--- config.mk ---
export PLATFORM = ihp-sg13g2
export DESIGN_NAME = multicycle_control_fsm_flat
export DESIGN_NICKNAME = d
export VERILOG_FILES = /design/src/rtl/multicycle_control_fsm_if.sv /design/src/rtl/multicycle_control_fsm.sv /design/src/flat_wrapper.sv
export SDC_FILE = /design/constraint.sdc
export NUM_CORES = 1
export LEC_CHECK = 0
export ABC_AREA = 1
export ABC_CLOCK_PERIOD_IN_PS = 1300
export BUFFER_PORTS_ARGS = -buffer_cell sg13g2_buf_2
export CAP_MARGIN = 20
export CELL_PAD_IN_SITES_DETAIL_PLACEMENT = 1
export CELL_PAD_IN_SITES_GLOBAL_PLACEMENT = 1
export CORE_AREA = 25 25 88 91
export CTS_CLUSTER_DIAMETER = 40
export CTS_CLUSTER_SIZE = 7
export DETAILED_ROUTE_END_ITERATION = 7
export DIE_AREA = 0 0 113 116
export PLACE_DENSITY = 0.54
export SLEW_MARGIN = 20
export SYNTH_ARGS = -nofsm -noshare
export SYNTH_HDL_FRONTEND = slang
export SYNTH_SLANG_ARGS = --single-unit
--- constraint.sdc ---
create_clock -name clk -period 1.3 [get_ports clk]
set_clock_uncertainty 0.2 [all_clocks]
set_input_delay 0.26 -clock clk [delete_from_list [all_inputs] [get_ports clk]]
set_output_delay 0.26 -clock clk [all_outputs]
set_load 0.01 [all_outputs]
--- src/rtl/multicycle_control_fsm_if.sv ---
// multicycle_control_fsm_if: control bundle between the multicycle MIPS controller and its datapath.
// Ports (master = controller view):
//   op, zero, mem_ready            -> controller inputs (opcode, ALU zero, memory handshake)
//   iord, irwrite, memwrite, regdst, memtoreg, regwrite, alusrca,
//   alusrcb, aluop, pcsrc, pcen, illegal_op, state -> controller outputs
interface multicycle_control_fsm_if #(
    parameter int OPW = 6,
    parameter int STW = 4
);
    logic [OPW-1:0] op;
    logic           zero;
    logic           mem_ready;
    logic           iord;
    logic           irwrite;
    logic           memwrite;
    logic           regdst;
    logic           memtoreg;
    logic           regwrite;
    logic           alusrca;
    logic [1:0]     alusrcb;
    logic [1:0]     aluop;
    logic [1:0]     pcsrc;
    logic           pcen;
    logic           illegal_op;
    logic [STW-1:0] state;

    modport master (
        input  op, zero, mem_ready,
        output iord, irwrite, memwrite, regdst, memtoreg, regwrite, alusrca,
               alusrcb, aluop, pcsrc, pcen, illegal_op, state
    );

    modport slave (
        output op, zero, mem_ready,
        input  iord, irwrite, memwrite, regdst, memtoreg, regwrite, alusrca,
               alusrcb, aluop, pcsrc, pcen, illegal_op, state
    );
endinterface

--- src/rtl/multicycle_control_fsm.sv ---
// multicycle_control_fsm: Moore control FSM sequencing fetch/decode/execute/memory/writeback for a multicycle MIPS.
// Ports: clk (rising edge), reset (async, active-high, forces FETCH),
//        bus (multicycle_control_fsm_if.master: op/zero/mem_ready in, datapath controls and debug state out).
// Optional: define MC_BNE_EN to decode bne (000101) into the BRANCH state with an inverted zero condition.
module multicycle_control_fsm #(
    parameter int OPW = 6,
    parameter int STW = 4
) (
    input logic                     clk,
    input logic                     reset,
    multicycle_control_fsm_if.master bus
);
    localparam logic [STW-1:0] S_FETCH  = STW'(0);
    localparam logic [STW-1:0] S_DECODE = STW'(1);
    localparam logic [STW-1:0] S_MEMADR = STW'(2);
    localparam logic [STW-1:0] S_MEMRD  = STW'(3);
    localparam logic [STW-1:0] S_MEMWB  = STW'(4);
    localparam logic [STW-1:0] S_MEMWR  = STW'(5);
    localparam logic [STW-1:0] S_EXEC   = STW'(6);
    localparam logic [STW-1:0] S_ALUWB  = STW'(7);
    localparam logic [STW-1:0] S_BRANCH = STW'(8);
    localparam logic [STW-1:0] S_ADDIEX = STW'(9);
    localparam logic [STW-1:0] S_ADDIWB = STW'(10);
    localparam logic [STW-1:0] S_JUMP   = STW'(11);

    localparam logic [OPW-1:0] OP_R    = OPW'(6'b000000);
    localparam logic [OPW-1:0] OP_J    = OPW'(6'b000010);
    localparam logic [OPW-1:0] OP_BEQ  = OPW'(6'b000100);
    localparam logic [OPW-1:0] OP_ADDI = OPW'(6'b001000);
    localparam logic [OPW-1:0] OP_LW   = OPW'(6'b100011);
    localparam logic [OPW-1:0] OP_SW   = OPW'(6'b101011);

    logic [STW-1:0] state_q, state_d;
    logic           illegal;
    logic           iord, irwrite, memwrite, regdst, memtoreg, regwrite, alusrca;
    logic [1:0]     alusrcb, aluop, pcsrc;
    logic           pcwrite, branch, branch_cond;

    always_ff @(posedge clk or posedge reset) begin
        if (reset) state_q <= S_FETCH;
        else       state_q <= state_d;
    end

    always_comb begin
        state_d = S_FETCH;
        illegal = 1'b0;
        case (state_q)
            S_FETCH:  state_d = bus.mem_ready ? S_DECODE : S_FETCH;
            S_DECODE: case (bus.op)
                OP_LW, OP_SW: state_d = S_MEMADR;
                OP_R:         state_d = S_EXEC;
                OP_BEQ:       state_d = S_BRANCH;
`ifdef MC_BNE_EN
                OPW'(6'b000101): state_d = S_BRANCH;
`endif
                OP_ADDI:      state_d = S_ADDIEX;
                OP_J:         state_d = S_JUMP;
                default:      illegal = 1'b1;
            endcase
            // A stray opcode here abandons the access rather than guessing a direction
            S_MEMADR: state_d = (bus.op == OP_LW) ? S_MEMRD : (bus.op == OP_SW) ? S_MEMWR : S_FETCH;
            S_MEMRD:  state_d = bus.mem_ready ? S_MEMWB : S_MEMRD;
            S_MEMWR:  state_d = bus.mem_ready ? S_FETCH : S_MEMWR;
            S_EXEC:   state_d = S_ALUWB;
            S_ADDIEX: state_d = S_ADDIWB;
            default:  state_d = S_FETCH;
        endcase
    end

    always_comb begin
        iord     = 1'b0;
        irwrite  = 1'b0;
        memwrite = 1'b0;
        regdst   = 1'b0;
        memtoreg = 1'b0;
        regwrite = 1'b0;
        alusrca  = 1'b0;
        alusrcb  = 2'b00;
        aluop    = 2'b00;
        pcsrc    = 2'b00;
        pcwrite  = 1'b0;
        branch   = 1'b0;
        case (state_q)
            S_FETCH:  begin alusrcb = 2'b01; irwrite = bus.mem_ready; pcwrite = bus.mem_ready; end
            S_DECODE: alusrcb = 2'b11;
            S_MEMADR, S_ADDIEX: begin alusrca = 1'b1; alusrcb = 2'b10; end
            S_MEMRD:  iord = 1'b1;
            S_MEMWB:  begin memtoreg = 1'b1; regwrite = 1'b1; end
            S_MEMWR:  begin iord = 1'b1; memwrite = 1'b1; end
            S_EXEC:   begin alusrca = 1'b1; aluop = 2'b10; end
            S_ALUWB:  begin regdst = 1'b1; regwrite = 1'b1; end
            S_BRANCH: begin alusrca = 1'b1; aluop = 2'b01; pcsrc = 2'b01; branch = 1'b1; end
            S_ADDIWB: regwrite = 1'b1;
            S_JUMP:   begin pcsrc = 2'b10; pcwrite = 1'b1; end
            default:  ;
        endcase
    end

`ifdef MC_BNE_EN
    // Remembers which branch flavour was decoded; only meaningful in BRANCH
    logic is_bne;
    always_ff @(posedge clk or posedge reset) begin
        if (reset)                     is_bne <= 1'b0;
        else if (state_q == S_DECODE)  is_bne <= (bus.op == OPW'(6'b000101));
    end
    assign branch_cond = is_bne ? ~bus.zero : bus.zero;
`else
    assign branch_cond = bus.zero;
`endif

    // Enables are masked during reset so mem_ready cannot leak a write through FETCH
    assign bus.iord       = iord;
    assign bus.irwrite    = irwrite & ~reset;
    assign bus.memwrite   = memwrite & ~reset;
    assign bus.regdst     = regdst;
    assign bus.memtoreg   = memtoreg;
    assign bus.regwrite   = regwrite & ~reset;
    assign bus.alusrca    = alusrca;
    assign bus.alusrcb    = alusrcb;
    assign bus.aluop      = aluop;
    assign bus.pcsrc      = pcsrc;
    assign bus.pcen       = (pcwrite | (branch & branch_cond)) & ~reset;
    assign bus.illegal_op = illegal & ~reset;
    assign bus.state      = state_q;
endmodule
--- src/flat_wrapper.sv ---
// flat-port wrapper written by rule: the top's interface ports become plain ports
module multicycle_control_fsm_flat 
#(
    parameter int OPW = 6,
    parameter int STW = 4
)
  (clk, reset, bus_op, bus_zero, bus_mem_ready, bus_iord, bus_irwrite, bus_memwrite, bus_regdst, bus_memtoreg, bus_regwrite, bus_alusrca, bus_alusrcb, bus_aluop, bus_pcsrc, bus_pcen, bus_illegal_op, bus_state);
  multicycle_control_fsm_if #(.OPW(OPW), .STW(STW)) bus_i ();
  input logic clk;
  input logic reset;
  input wire logic [$bits(bus_i.op)-1:0] bus_op;
  input wire logic [$bits(bus_i.zero)-1:0] bus_zero;
  input wire logic [$bits(bus_i.mem_ready)-1:0] bus_mem_ready;
  output wire logic [$bits(bus_i.iord)-1:0] bus_iord;
  output wire logic [$bits(bus_i.irwrite)-1:0] bus_irwrite;
  output wire logic [$bits(bus_i.memwrite)-1:0] bus_memwrite;
  output wire logic [$bits(bus_i.regdst)-1:0] bus_regdst;
  output wire logic [$bits(bus_i.memtoreg)-1:0] bus_memtoreg;
  output wire logic [$bits(bus_i.regwrite)-1:0] bus_regwrite;
  output wire logic [$bits(bus_i.alusrca)-1:0] bus_alusrca;
  output wire logic [$bits(bus_i.alusrcb)-1:0] bus_alusrcb;
  output wire logic [$bits(bus_i.aluop)-1:0] bus_aluop;
  output wire logic [$bits(bus_i.pcsrc)-1:0] bus_pcsrc;
  output wire logic [$bits(bus_i.pcen)-1:0] bus_pcen;
  output wire logic [$bits(bus_i.illegal_op)-1:0] bus_illegal_op;
  output wire logic [$bits(bus_i.state)-1:0] bus_state;
  assign bus_i.op = bus_op;
  assign bus_i.zero = bus_zero;
  assign bus_i.mem_ready = bus_mem_ready;
  assign bus_iord = bus_i.iord;
  assign bus_irwrite = bus_i.irwrite;
  assign bus_memwrite = bus_i.memwrite;
  assign bus_regdst = bus_i.regdst;
  assign bus_memtoreg = bus_i.memtoreg;
  assign bus_regwrite = bus_i.regwrite;
  assign bus_alusrca = bus_i.alusrca;
  assign bus_alusrcb = bus_i.alusrcb;
  assign bus_aluop = bus_i.aluop;
  assign bus_pcsrc = bus_i.pcsrc;
  assign bus_pcen = bus_i.pcen;
  assign bus_illegal_op = bus_i.illegal_op;
  assign bus_state = bus_i.state;
  multicycle_control_fsm #(.OPW(OPW), .STW(STW)) u_core (.clk(clk), .reset(reset), .bus(bus_i));
endmodule
==> flow_metrics.py, run 1 <==
metrics = {
    "run_status": {
        "outcome": "finished, violations left",
        "violations": "setup timing",
    },
    "global_routing": {
        "antenna_found_initial": 0,
        "grt_overflow": 0,
        "grt_pass1_vias": 720,
        "grt.total_usage_pct": 3.27,
        "grt_first_pass_wirelength_um": 4670,
        "grt_max_degree": 7,
    },
    "die": {
        "io_pins": 29,
        "die_area_sq_mm": 0.0131,
        "coreArea_sq_mm": 0.00401,
        "start_util_pct": 20.2,
        "rows": 17,
        "dieWidth_um": 113,
        "die_h_um": 116,
        "well_tap_count": 0,
    },
    "power_and_ir_drop": {
        "clock_power_share_pct": 20.1,
        "p_int_mw": 0.275,
        "p_seq_share_pct": 49.1,
        "p_comb_share_pct": 30.8,
        "power.density_mw_per_mm2": 277,
        "power.switching_mw": 0.0994,
        "p_total_mw": 0.375,
        "irDropWorstVdd_mv": 1.09,
        "leakagePower_nw": 157,
        "switching_share_pct": 26.5,
    },
    "detailed_routing": {
        "drtIter0Drc": 27,
        "viasPerCell": 4.78,
        "drtPass1Iterations": 4,
        "wl_metal3_um": 1290,
        "drt_wl_total_um": 3180,
        "antenna_left": 0,
        "vias": 674,
        "wl_per_cell_um": 22.6,
        "wl_metal2_um": 1870,
        "drc": 0,
        "wl_metal4_um": 24,
    },
    "min_path": {
        "holdPathEnd": "u_core.bus.state[2]$_DFF_PP0_",
        "min_path_cells": 3,
        "hp-start": "bus_op[3]",
        "hold_class": "input port to flip-flop",
    },
    "placed_design": {
        "io_buffer_count": 28,
        "place_area_sq_mm": 0.00114,
        "globalplace.congestion": 0.511,
        "hpwl_um": 2530,
    },
    "layout": {
        "syn2layout_area_growth_pct": 66.9,
        "final_util_pct": 33.8,
        "largest_register_ffs": 4,
        "design_area_sq_mm": 0.00135,
        "drive_gt1_share_pct": 39.0,
        "nets": 153,
        "nFillCells": 340,
        "n_antenna_cell": 0,
    },
    "run": {
        "cap_violations": 0,
    },
    "clock_tree": {
        "h-tree-depth": 1,
        "cts.sink_count": 4,
        "holdBufCountCts": 0,
        "numCtsBuffers": 3,
        "clkTransAtPathRegs_ps": 30,
        "clk_path_buf_depth": 2,
        "cts_root_buffer": "buf_2",
        "cts_tree": "done",
        "clk_latency_ps": 140,
    },
    "setup_path": {
        "startpoint_type": "flip-flop",
        "crit_path_top_delay_cell": "dfrbpq_2",
        "r2r_slack_ps": 90,
        "path_max_fanout": 3,
        "rr_endpoint": "u_core.bus.state[2]$_DFF_PP0_",
        "worst_path_most_repeated_cell": "nor2_2",
        "r2r_start": "u_core.bus.state[3]$_DFF_PP0_",
        "worstPathCellList": "nor2_2 > inv_2 > nor2_2 > nand2_2 > inv_4 > nand3_1 > nor3_2 > buf_2",
        "end_kind": "primary output",
        "critPathRequiredTime_ps": 840,
        "r2r_cells": 8,
        "critPathBufInv": 3,
        "slowest_delay_ps": 190,
        "arrival_ps": 900,
        "path_delay_family": "simple AND/OR/NAND/NOR gates",
        "worstSetupPathType": "flip-flop to primary output",
    },
    "timing": {
        "hold_slack_ps": 166,
        "finalHoldViolCount": 0,
        "layout_setup_ws_ps": -62.3,
        "period_share_pct": 105,
        "setup-violations-final": 5,
        "slew_viol_final": 0,
        "period_needed_ps": 1360,
        "clock.fmax_ghz": 0.734,
        "worst_slew_pin_slew_ps": 165,
        "tns_ps": -132,
        "maxSlewHeadroom_pct": 93.4,
        "rsz0062_at_grt": "true",
        "fanout_violations": 0,
    },
    "yosys": {
        "syn_inst": 83,
        "syn_avg_cell_area_sq_um": 9.77,
        "post_synth_most_frequent_cells": "nor2_1 (16), inv_1 (14), nand2_1 (14)",
        "syn-num-nets": 93,
        "synth.most_common_cell": "nor2_1",
        "ys.flop_type": "dfrbpq_1",
        "yosysTopAreaCell": "dfrbpq_1",
        "yosys_warnings": 1,
        "netlist.area_leader.share_pct": 24.2,
        "synth-seq-cells": 4,
        "seq_area_frac_synth_pct": 24.2,
        "synth_area_leaders": "dfrbpq_1 (24%), nand3_1 (15%), nor2_1 (14%)",
        "syn_area_sq_um": 811,
        "ys_types": 15,
    },
}
worst register-to-register path, stage delays in order, from the launching register on:
cell      delay [ps]
dfrbpq_2         190
nor2_2            70
buf_1            110
nand3_1          110
buf_1             90
buf_1             70
nor2_1           100
nand2_1           90
nand3_1           60
cell usage in the layout (no fill, tap or decap):
| cell | instances |
|---|---|
| nand2b_1 | 1 |
| o21ai_1 | 1 |
| nand2_1 | 13 |
| nor2_2 | 7 |
| nor3_1 | 2 |
| buf_2 | 33 |
| nor2b_1 | 2 |
| inv_4 | 1 |
| a21oi_1 | 5 |
| nand3_1 | 13 |
| inv_1 | 12 |
| dfrbpq_2 | 4 |
| nor2_1 | 11 |
| buf_1 | 26 |
| nor2b_2 | 2 |
| nand2_2 | 2 |
| inv_2 | 3 |
| nor3_2 | 3 |
worst max-delay path by stage:
stage          slack, ps             end  cells after the start                     startpoint
2_1_floorplan         80  bus_illegal_op                      7  u_core.bus.state[2]$_DFF_PP0_
3_3_place_gp         -10  bus_illegal_op                      6                      bus_op[0]
3_5_place_dp        -100  bus_illegal_op                      6                      bus_op[0]
4_1_cts              -60  bus_illegal_op                      8  u_core.bus.state[3]$_DFF_PP0_
5_1_grt             -150  bus_illegal_op                      8  u_core.bus.state[3]$_DFF_PP0_
6_report             -60  bus_illegal_op                      8  u_core.bus.state[3]$_DFF_PP0_
cell type report:
cell class / count / area [sq um] / share of cell area (%)
multi-input combinational: 62 / 564 / 41.7
inverter: 16 / 98.0 / 7.24
timing repair buffer: 56 / 461 / 34.0
clock buffer: 3 / 27.2 / 2.01
sequential: 4 / 203 / 15.0
cells by family after synthesis:
family,synth area share (%)
flops,24.2
simple gates,56.6
buf+inv,12.5
compound gates,6.71
per-stage QoR:
step / setup slack [ps] / instances
2_1_floorplan: 77.5 / 83
3_3_place_gp: -13.0 / 122
3_5_place_dp: -102 / 122
4_1_cts: -64.3 / 137
5_1_grt: -154 / 141
6_report: -62.3 / 141
power by group through the flow:
| stage | registers [mW] | clock network [mW] | logic [mW] |
|---|---|---|---|
| floorplan | 0.184 | 0 | 0.0454 |
| global placement | 0.183 | 0 | 0.0938 |
| detailed placement | 0.183 | 0 | 0.0959 |
| CTS | 0.182 | 0.0764 | 0.110 |
| global route | 0.185 | 0.0842 | 0.129 |
| finish | 0.184 | 0.0751 | 0.115 |
per-layer routing:
metal   global-route usage, %  share of wire, %
Metal5                      0                 0
Metal4                      0              0.75
Metal3                   4.96                40
Metal2                   8.47                59
what timing repair did:
item | 4_1_cts | 5_1_grt
setup buffers | 12 | 7
gates cloned | 0 | 0
setup endpoints to repair | 11 | 12
pin swaps | 2 | 4
resized for setup | 11 | 8
(Power assumes the default switching activity.)
==> inputs of run 2 (changes only) <==
SLEW_MARGIN = default   (was 20)
TNS_END_PERCENT = 50   (was default)
==> flow_metrics.py, run 2 (synthesis gave the netlist of run 1 again) <==
metrics = {
    "layout": {
        "largest_register_ffs": 4,
        "syn2layout_area_growth_pct": 63.5,
        "nFillCells": 340,
        "final_common_cell": "buf_2",
        "final_util_pct": 33.1,
        "design_area_sq_mm": 0.00133,
        "n_antenna_cell": 0,
        "layout_common_cells": "buf_2 (33), buf_1 (22), nand3_1 (13), nand2_1 (13)",
        "nets": 149,
        "drive_gt1_share_pct": 40.9,
    },
    "timing": {
        "worst_slew_pin_slew_ps": 160,
        "fanout_violations": 0,
        "maxSlewHeadroom_pct": 93.6,
        "layout_setup_ws_ps": -54.5,
        "finalHoldViolCount": 0,
        "period_share_pct": 104,
        "slew_viol_final": 0,
        "period_needed_ps": 1350,
        "setup-violations-final": 4,
        "clock.fmax_ghz": 0.738,
        "rsz0062_at_grt": "true",
    },
    "placed_design": {
        "globalplace.congestion": 0.511,
        "hpwl_um": 2530,
        "place_area_sq_mm": 0.00114,
        "io_buffer_count": 28,
    },
    "clock_tree": {
        "clk_path_buf_depth": 2,
        "holdBufCountCts": 0,
        "clk_latency_ps": 140,
        "cts_root_buffer": "buf_2",
        "numCtsBuffers": 3,
        "clkTransAtPathRegs_ps": 30,
        "cts.sink_count": 4,
        "h-tree-depth": 1,
        "cts_tree": "done",
    },
    "power_and_ir_drop": {
        "p_comb_share_pct": 30.5,
        "power.density_mw_per_mm2": 281,
        "power.switching_mw": 0.0987,
        "leakagePower_nw": 158,
        "clock_power_share_pct": 20.2,
        "p_int_mw": 0.274,
        "switching_share_pct": 26.5,
        "irDropWorstVdd_mv": 1.09,
        "p_seq_share_pct": 49.3,
    },
    "die": {
        "die_area_sq_mm": 0.0131,
        "io_pins": 29,
        "coreArea_sq_mm": 0.00401,
        "rows": 17,
        "die_h_um": 116,
        "well_tap_count": 0,
        "dieWidth_um": 113,
        "start_util_pct": 20.2,
    },
    "min_path": {
        "hold_class": "input port to flip-flop",
    },
    "global_routing": {
        "grt_pass1_vias": 720,
        "top_usage_layer": "Metal2",
        "use_metal2_pct": 8.47,
        "grt_max_degree": 7,
        "grt_first_pass_wirelength_um": 4670,
        "use_metal3_pct": 4.96,
        "use_metal4_pct": 0,
        "grt.total_usage_pct": 3.27,
        "antenna_found_initial": 0,
        "grt_overflow": 0,
    },
    "detailed_routing": {
        "drc": 0,
        "viasPerCell": 4.88,
        "drtPass1Iterations": 4,
        "antenna_left": 0,
        "vias": 669,
        "wl_per_cell_um": 22.8,
        "drtIter0Drc": 24,
        "drt_wl_total_um": 3130,
    },
    "setup_path": {
        "slowest_delay_ps": 190,
        "arrival_ps": 890,
        "startpoint_type": "flip-flop",
        "path_max_fanout": 3,
        "worst_path_most_repeated_cell": "nor2_2",
        "crit_path_top_delay_cell": "dfrbpq_2",
        "end_kind": "primary output",
        "critPathBufInv": 3,
        "critPathRequiredTime_ps": 840,
        "worstPathCellList": "nor2_2 > inv_2 > nor2_2 > nand2_2 > inv_4 > nand3_1 > nor3_2 > buf_2",
        "worstSetupPathType": "flip-flop to primary output",
        "path_delay_family": "simple AND/OR/NAND/NOR gates",
    },
    "run": {
        "cap_violations": 0,
    },
    "run_status": {
        "violations": "setup timing",
        "outcome": "finished, violations left",
    },
}
-- run 2: tightest hold or removal path, stage by stage --
cell     delay, ps
buf_2           70
nand2_1         50
nand3_1         80
-- run 2: power by group through the flow --
stage / registers, mW / logic [mW] / clock network (mW)
final: 0.184 / 0.114 / 0.0753
after global routing: 0.185 / 0.127 / 0.0842
after CTS: 0.182 / 0.110 / 0.0764
after detailed placement: 0.183 / 0.0959 / 0
after global placement: 0.183 / 0.0938 / 0
after floorplan: 0.184 / 0.0454 / 0
-- run 2: path summary, 6_finish.rpt --
| check | startpoint | endpoint | slack (ps) | depth (start not counted) |
|---|---|---|---|---|
| hold / removal | bus_op[3] | u_core.bus.state[2]$_DFF_PP0_ | 170 | 3 |
| setup reg to reg | u_core.bus.state[3]$_DFF_PP0_ | u_core.bus.state[2]$_DFF_PP0_ | 100 | 8 |
| max in group asynchronous | reset | u_core.bus.state[2]$_DFF_PP0_ | 560 | 3 |
| min in group asynchronous | reset | u_core.bus.state[1]$_DFF_PP0_ | 310 | 3 |
| hold reg to reg | u_core.bus.state[0]$_DFF_PP0_ | u_core.bus.state[1]$_DFF_PP0_ | 350 | 5 |
| setup / recovery | u_core.bus.state[3]$_DFF_PP0_ | bus_illegal_op | -50 | 8 |
-- run 2: per-stage QoR --
step / TNS [ps] / power, mW / worst slack (ps) / cells / hold WS [ps]
6_report: -125 / 0.373 / -54.5 / 137 / 165
5_1_grt: -725 / 0.397 / -149 / 137 / 190
4_1_cts: -172 / 0.369 / -64.3 / 137 / 171
3_5_place_dp: -102 / 0.279 / -102 / 122 / 243
3_3_place_gp: -13.0 / 0.277 / -13.0 / 122 / 245
2_1_floorplan: 0 / 0.229 / 77.5 / 83 / 191
-- run 2: area by class of cell --
type,instances,area [sq um],share of cell area [%]
Clock buffer,3,27.2,2.05
Multi-Input combinational cell,62,564,42.5
Inverter,16,99.8,7.52
Sequential cell,4,203,15.3
Timing Repair Buffer,52,432,32.6
-- run 2: per-layer routing --
layer,wire [um],vias up
Metal3,1280,4
Metal2,1830,292
Metal1,-,373
Metal4,20,0
Metal5,0,-
-- run 2: what timing repair did --
item                                    in CTS  in global routing
resized for setup                           11                  9
endpoints found under the setup margin      11                 12
setup buffers                               12                  3
hold endpoints to repair                     0                  0
pin swaps                                    2                  2
==> inputs of run 3 (changes only) <==
ABC_AREA = default   (was 1)
PLACE_DENSITY = 0.57   (was 0.54)
==> flow_metrics.py, run 3 <==
metrics = {
    "run_status": {
        "outcome": "finished, violations left",
        "violations": "setup timing",
    },
    "detailed_routing": {
        "drc": 0,
        "wl_metal3_um": 1360,
        "wl_metal4_um": 15,
        "viasPerCell": 5.21,
        "drtIter0Drc": 44,
        "antenna_left": 0,
        "wl_per_cell_um": 24.0,
        "vias": 734,
        "drt_wl_total_um": 3380,
        "wl_metal2_um": 2010,
        "drtPass1Iterations": 4,
    },
    "setup_path": {
        "arrival_ps": 880,
        "endpoint": "bus_illegal_op",
        "rr_endpoint": "u_core.bus.state[2]$_DFF_PP0_",
        "worst_path_most_repeated_cell": "buf_2",
        "r2r_cells": 5,
        "startpoint_type": "input port",
        "crit_path_top_delay_cell": "or4_1",
        "end_kind": "primary output",
        "worstSetupPathType": "input port to primary output",
        "critPathRequiredTime_ps": 840,
        "slowest_delay_ps": 220,
        "crit_start": "bus_op[0]",
        "path_max_fanout": 2,
        "r2r_slack_ps": 220,
        "r2r_start": "u_core.bus.state[0]$_DFF_PP0_",
        "worstPathCellList": "buf_2 > or4_1 > nor3_2 > nor2_1 > and4_1 > buf_2",
    },
    "die": {
        "well_tap_count": 0,
        "die_area_sq_mm": 0.0131,
        "start_util_pct": 24.6,
        "io_pins": 29,
        "rows": 17,
        "die_h_um": 116,
        "coreArea_sq_mm": 0.00401,
        "dieWidth_um": 113,
    },
    "timing": {
        "clock.fmax_ghz": 0.746,
        "fanout_violations": 0,
        "period_share_pct": 103,
        "hold_slack_ps": 218,
        "slew_viol_final": 0,
        "finalHoldViolCount": 0,
        "maxSlewHeadroom_pct": 94.5,
        "setup-violations-final": 2,
        "period_needed_ps": 1340,
        "worst_slew_pin_slew_ps": 139,
        "rsz0062_at_grt": "true",
        "layout_setup_ws_ps": -40.6,
    },
    "run": {
        "cap_violations": 0,
    },
    "yosys": {
        "ys.flop_type": "dfrbpq_1",
        "synthXorXnorAreaFrac_pct": 4.42,
        "syn_avg_cell_area_sq_um": 12.3,
        "seq_area_frac_synth_pct": 19.9,
        "synth_area_leaders": "dfrbpq_1 (20%), buf_8 (7.2%), nor2_1 (6.6%)",
        "netlist.area_leader.share_pct": 19.9,
        "synth_comb_area_leader": "simple AND/OR/NAND/NOR gates",
        "ys_types": 27,
        "syn-num-nets": 90,
        "yosysTopAreaCell": "dfrbpq_1",
        "synth_simple_gate_area_share_pct": 49.0,
        "syn_area_sq_um": 985,
        "synth_compound_area_share_pct": 16.7,
        "synth-seq-cells": 4,
        "post_synth_most_frequent_cells": "nor2_1 (9), nand2_1 (8), nor2b_1 (7)",
        "synth_mux_area_share_pct": 0,
        "syn_inst": 80,
        "synth.most_common_cell": "nor2_1",
        "yosys_warnings": 1,
    },
    "clock_tree": {
        "h-tree-depth": 1,
        "cts.sink_count": 4,
        "clk_path_buf_depth": 2,
        "cts_tree": "done",
        "cts_root_buffer": "buf_2",
        "clk_latency_ps": 130,
        "numCtsBuffers": 3,
        "clkTransAtPathRegs_ps": 30,
    },
    "placed_design": {
        "place_area_sq_mm": 0.00132,
        "globalplace.congestion": 0.523,
        "placed_cells": 125,
        "io_buffer_count": 28,
        "hpwl_um": 2730,
    },
    "min_path": {
        "hold_class": "input port to flip-flop",
    },
    "global_routing": {
        "grt_max_degree": 9,
        "grt_overflow": 0,
        "grt_first_pass_wirelength_um": 5110,
        "grt.total_usage_pct": 3.47,
        "antenna_found_initial": 0,
        "grt_pass1_vias": 781,
    },
    "layout": {
        "final_common_cell": "buf_2",
        "design_area_sq_mm": 0.00159,
        "syn2layout_area_growth_pct": 61.1,
        "largest_register_ffs": 4,
        "layout_common_cells": "buf_2 (32), buf_1 (30), nor2_1 (7), nand2_1 (7)",
        "nets": 153,
        "nFillCells": 330,
        "final_util_pct": 39.6,
        "drive_gt1_share_pct": 40.4,
        "final_cells": 141,
        "n_antenna_cell": 0,
    },
    "power_and_ir_drop": {
        "irDropWorstVdd_mv": 1.37,
        "leakagePower_nw": 145,
        "power.density_mw_per_mm2": 268,
    },
}
## run 3: worst min-delay path by stage
stage | from | endpoint | slack (ps) | cells after the start
finish | bus_op[3] | u_core.bus.state[1]$_DFF_PP0_ | 220 | 3
global route | bus_op[3] | u_core.bus.state[1]$_DFF_PP0_ | 250 | 3
CTS | bus_op[3] | u_core.bus.state[1]$_DFF_PP0_ | 220 | 3
detailed placement | u_core.bus.state[3]$_DFF_PP0_ | u_core.bus.state[3]$_DFF_PP0_ | 240 | 2
global placement | u_core.bus.state[3]$_DFF_PP0_ | u_core.bus.state[3]$_DFF_PP0_ | 250 | 2
floorplan | bus_op[3] | u_core.bus.state[1]$_DFF_PP0_ | 140 | 1
## run 3: stage by stage
| step | power, mW | setup slack, ps | setup TNS [ps] |
|---|---|---|---|
| 4_1_cts | 0.415 | -64.3 | -87.0 |
| 2_1_floorplan | 0.264 | 101 | 0 |
| 5_1_grt | 0.450 | -103 | -287 |
| 6_report | 0.425 | -40.6 | -50.3 |
| 3_3_place_gp | 0.318 | -58.3 | -58.3 |
| 3_5_place_dp | 0.321 | -67.0 | -67.0 |
## run 3: cells by family after synthesis
family	Yosys count
buf+inv	7
simple gates	50
xor+xnor	3
flops	4
compound gates	16
## run 3: layout make-up
class	count	area (sq um)	area share, %
multi-input cells	69	749	47.2
repair buffers	63	597	37.6
flip-flops and latches	4	203	12.8
clock buffers	3	27.2	1.71
inverters	2	10.9	0.686
## run 3: worst max-delay path: cells and delay by family
family / cells / cell delay (ps)
buffers and inverters: 2 / 140
and+or+nand+nor: 4 / 470
## run 3: where the power goes
part	switching [mW]	total, mW	internal (mW)
Clock	0.0290	0.0740	0.0449
Sequential	0.00872	0.187	0.178
Combinational	0.0781	0.165	0.0864
Total	0.116	0.425	0.309
## run 3: routing by layer
| metal | share of wire (%) | vias up | track usage (%) |
|---|---|---|---|
| Metal1 | - | 404 | - |
| Metal2 | 59 | 324 | 9.32 |
| Metal3 | 40 | 6 | 4.98 |
| Metal4 | 0.44 | 0 | 0 |
| Metal5 | 0 | - | 0 |
## run 3: timing repair
item                                    CTS  global route
endpoints found under the setup margin    9            10
hold buffers                              0             0
setup buffers                             6             7
gates resized for setup                  12            11
pin swaps                                 5            11
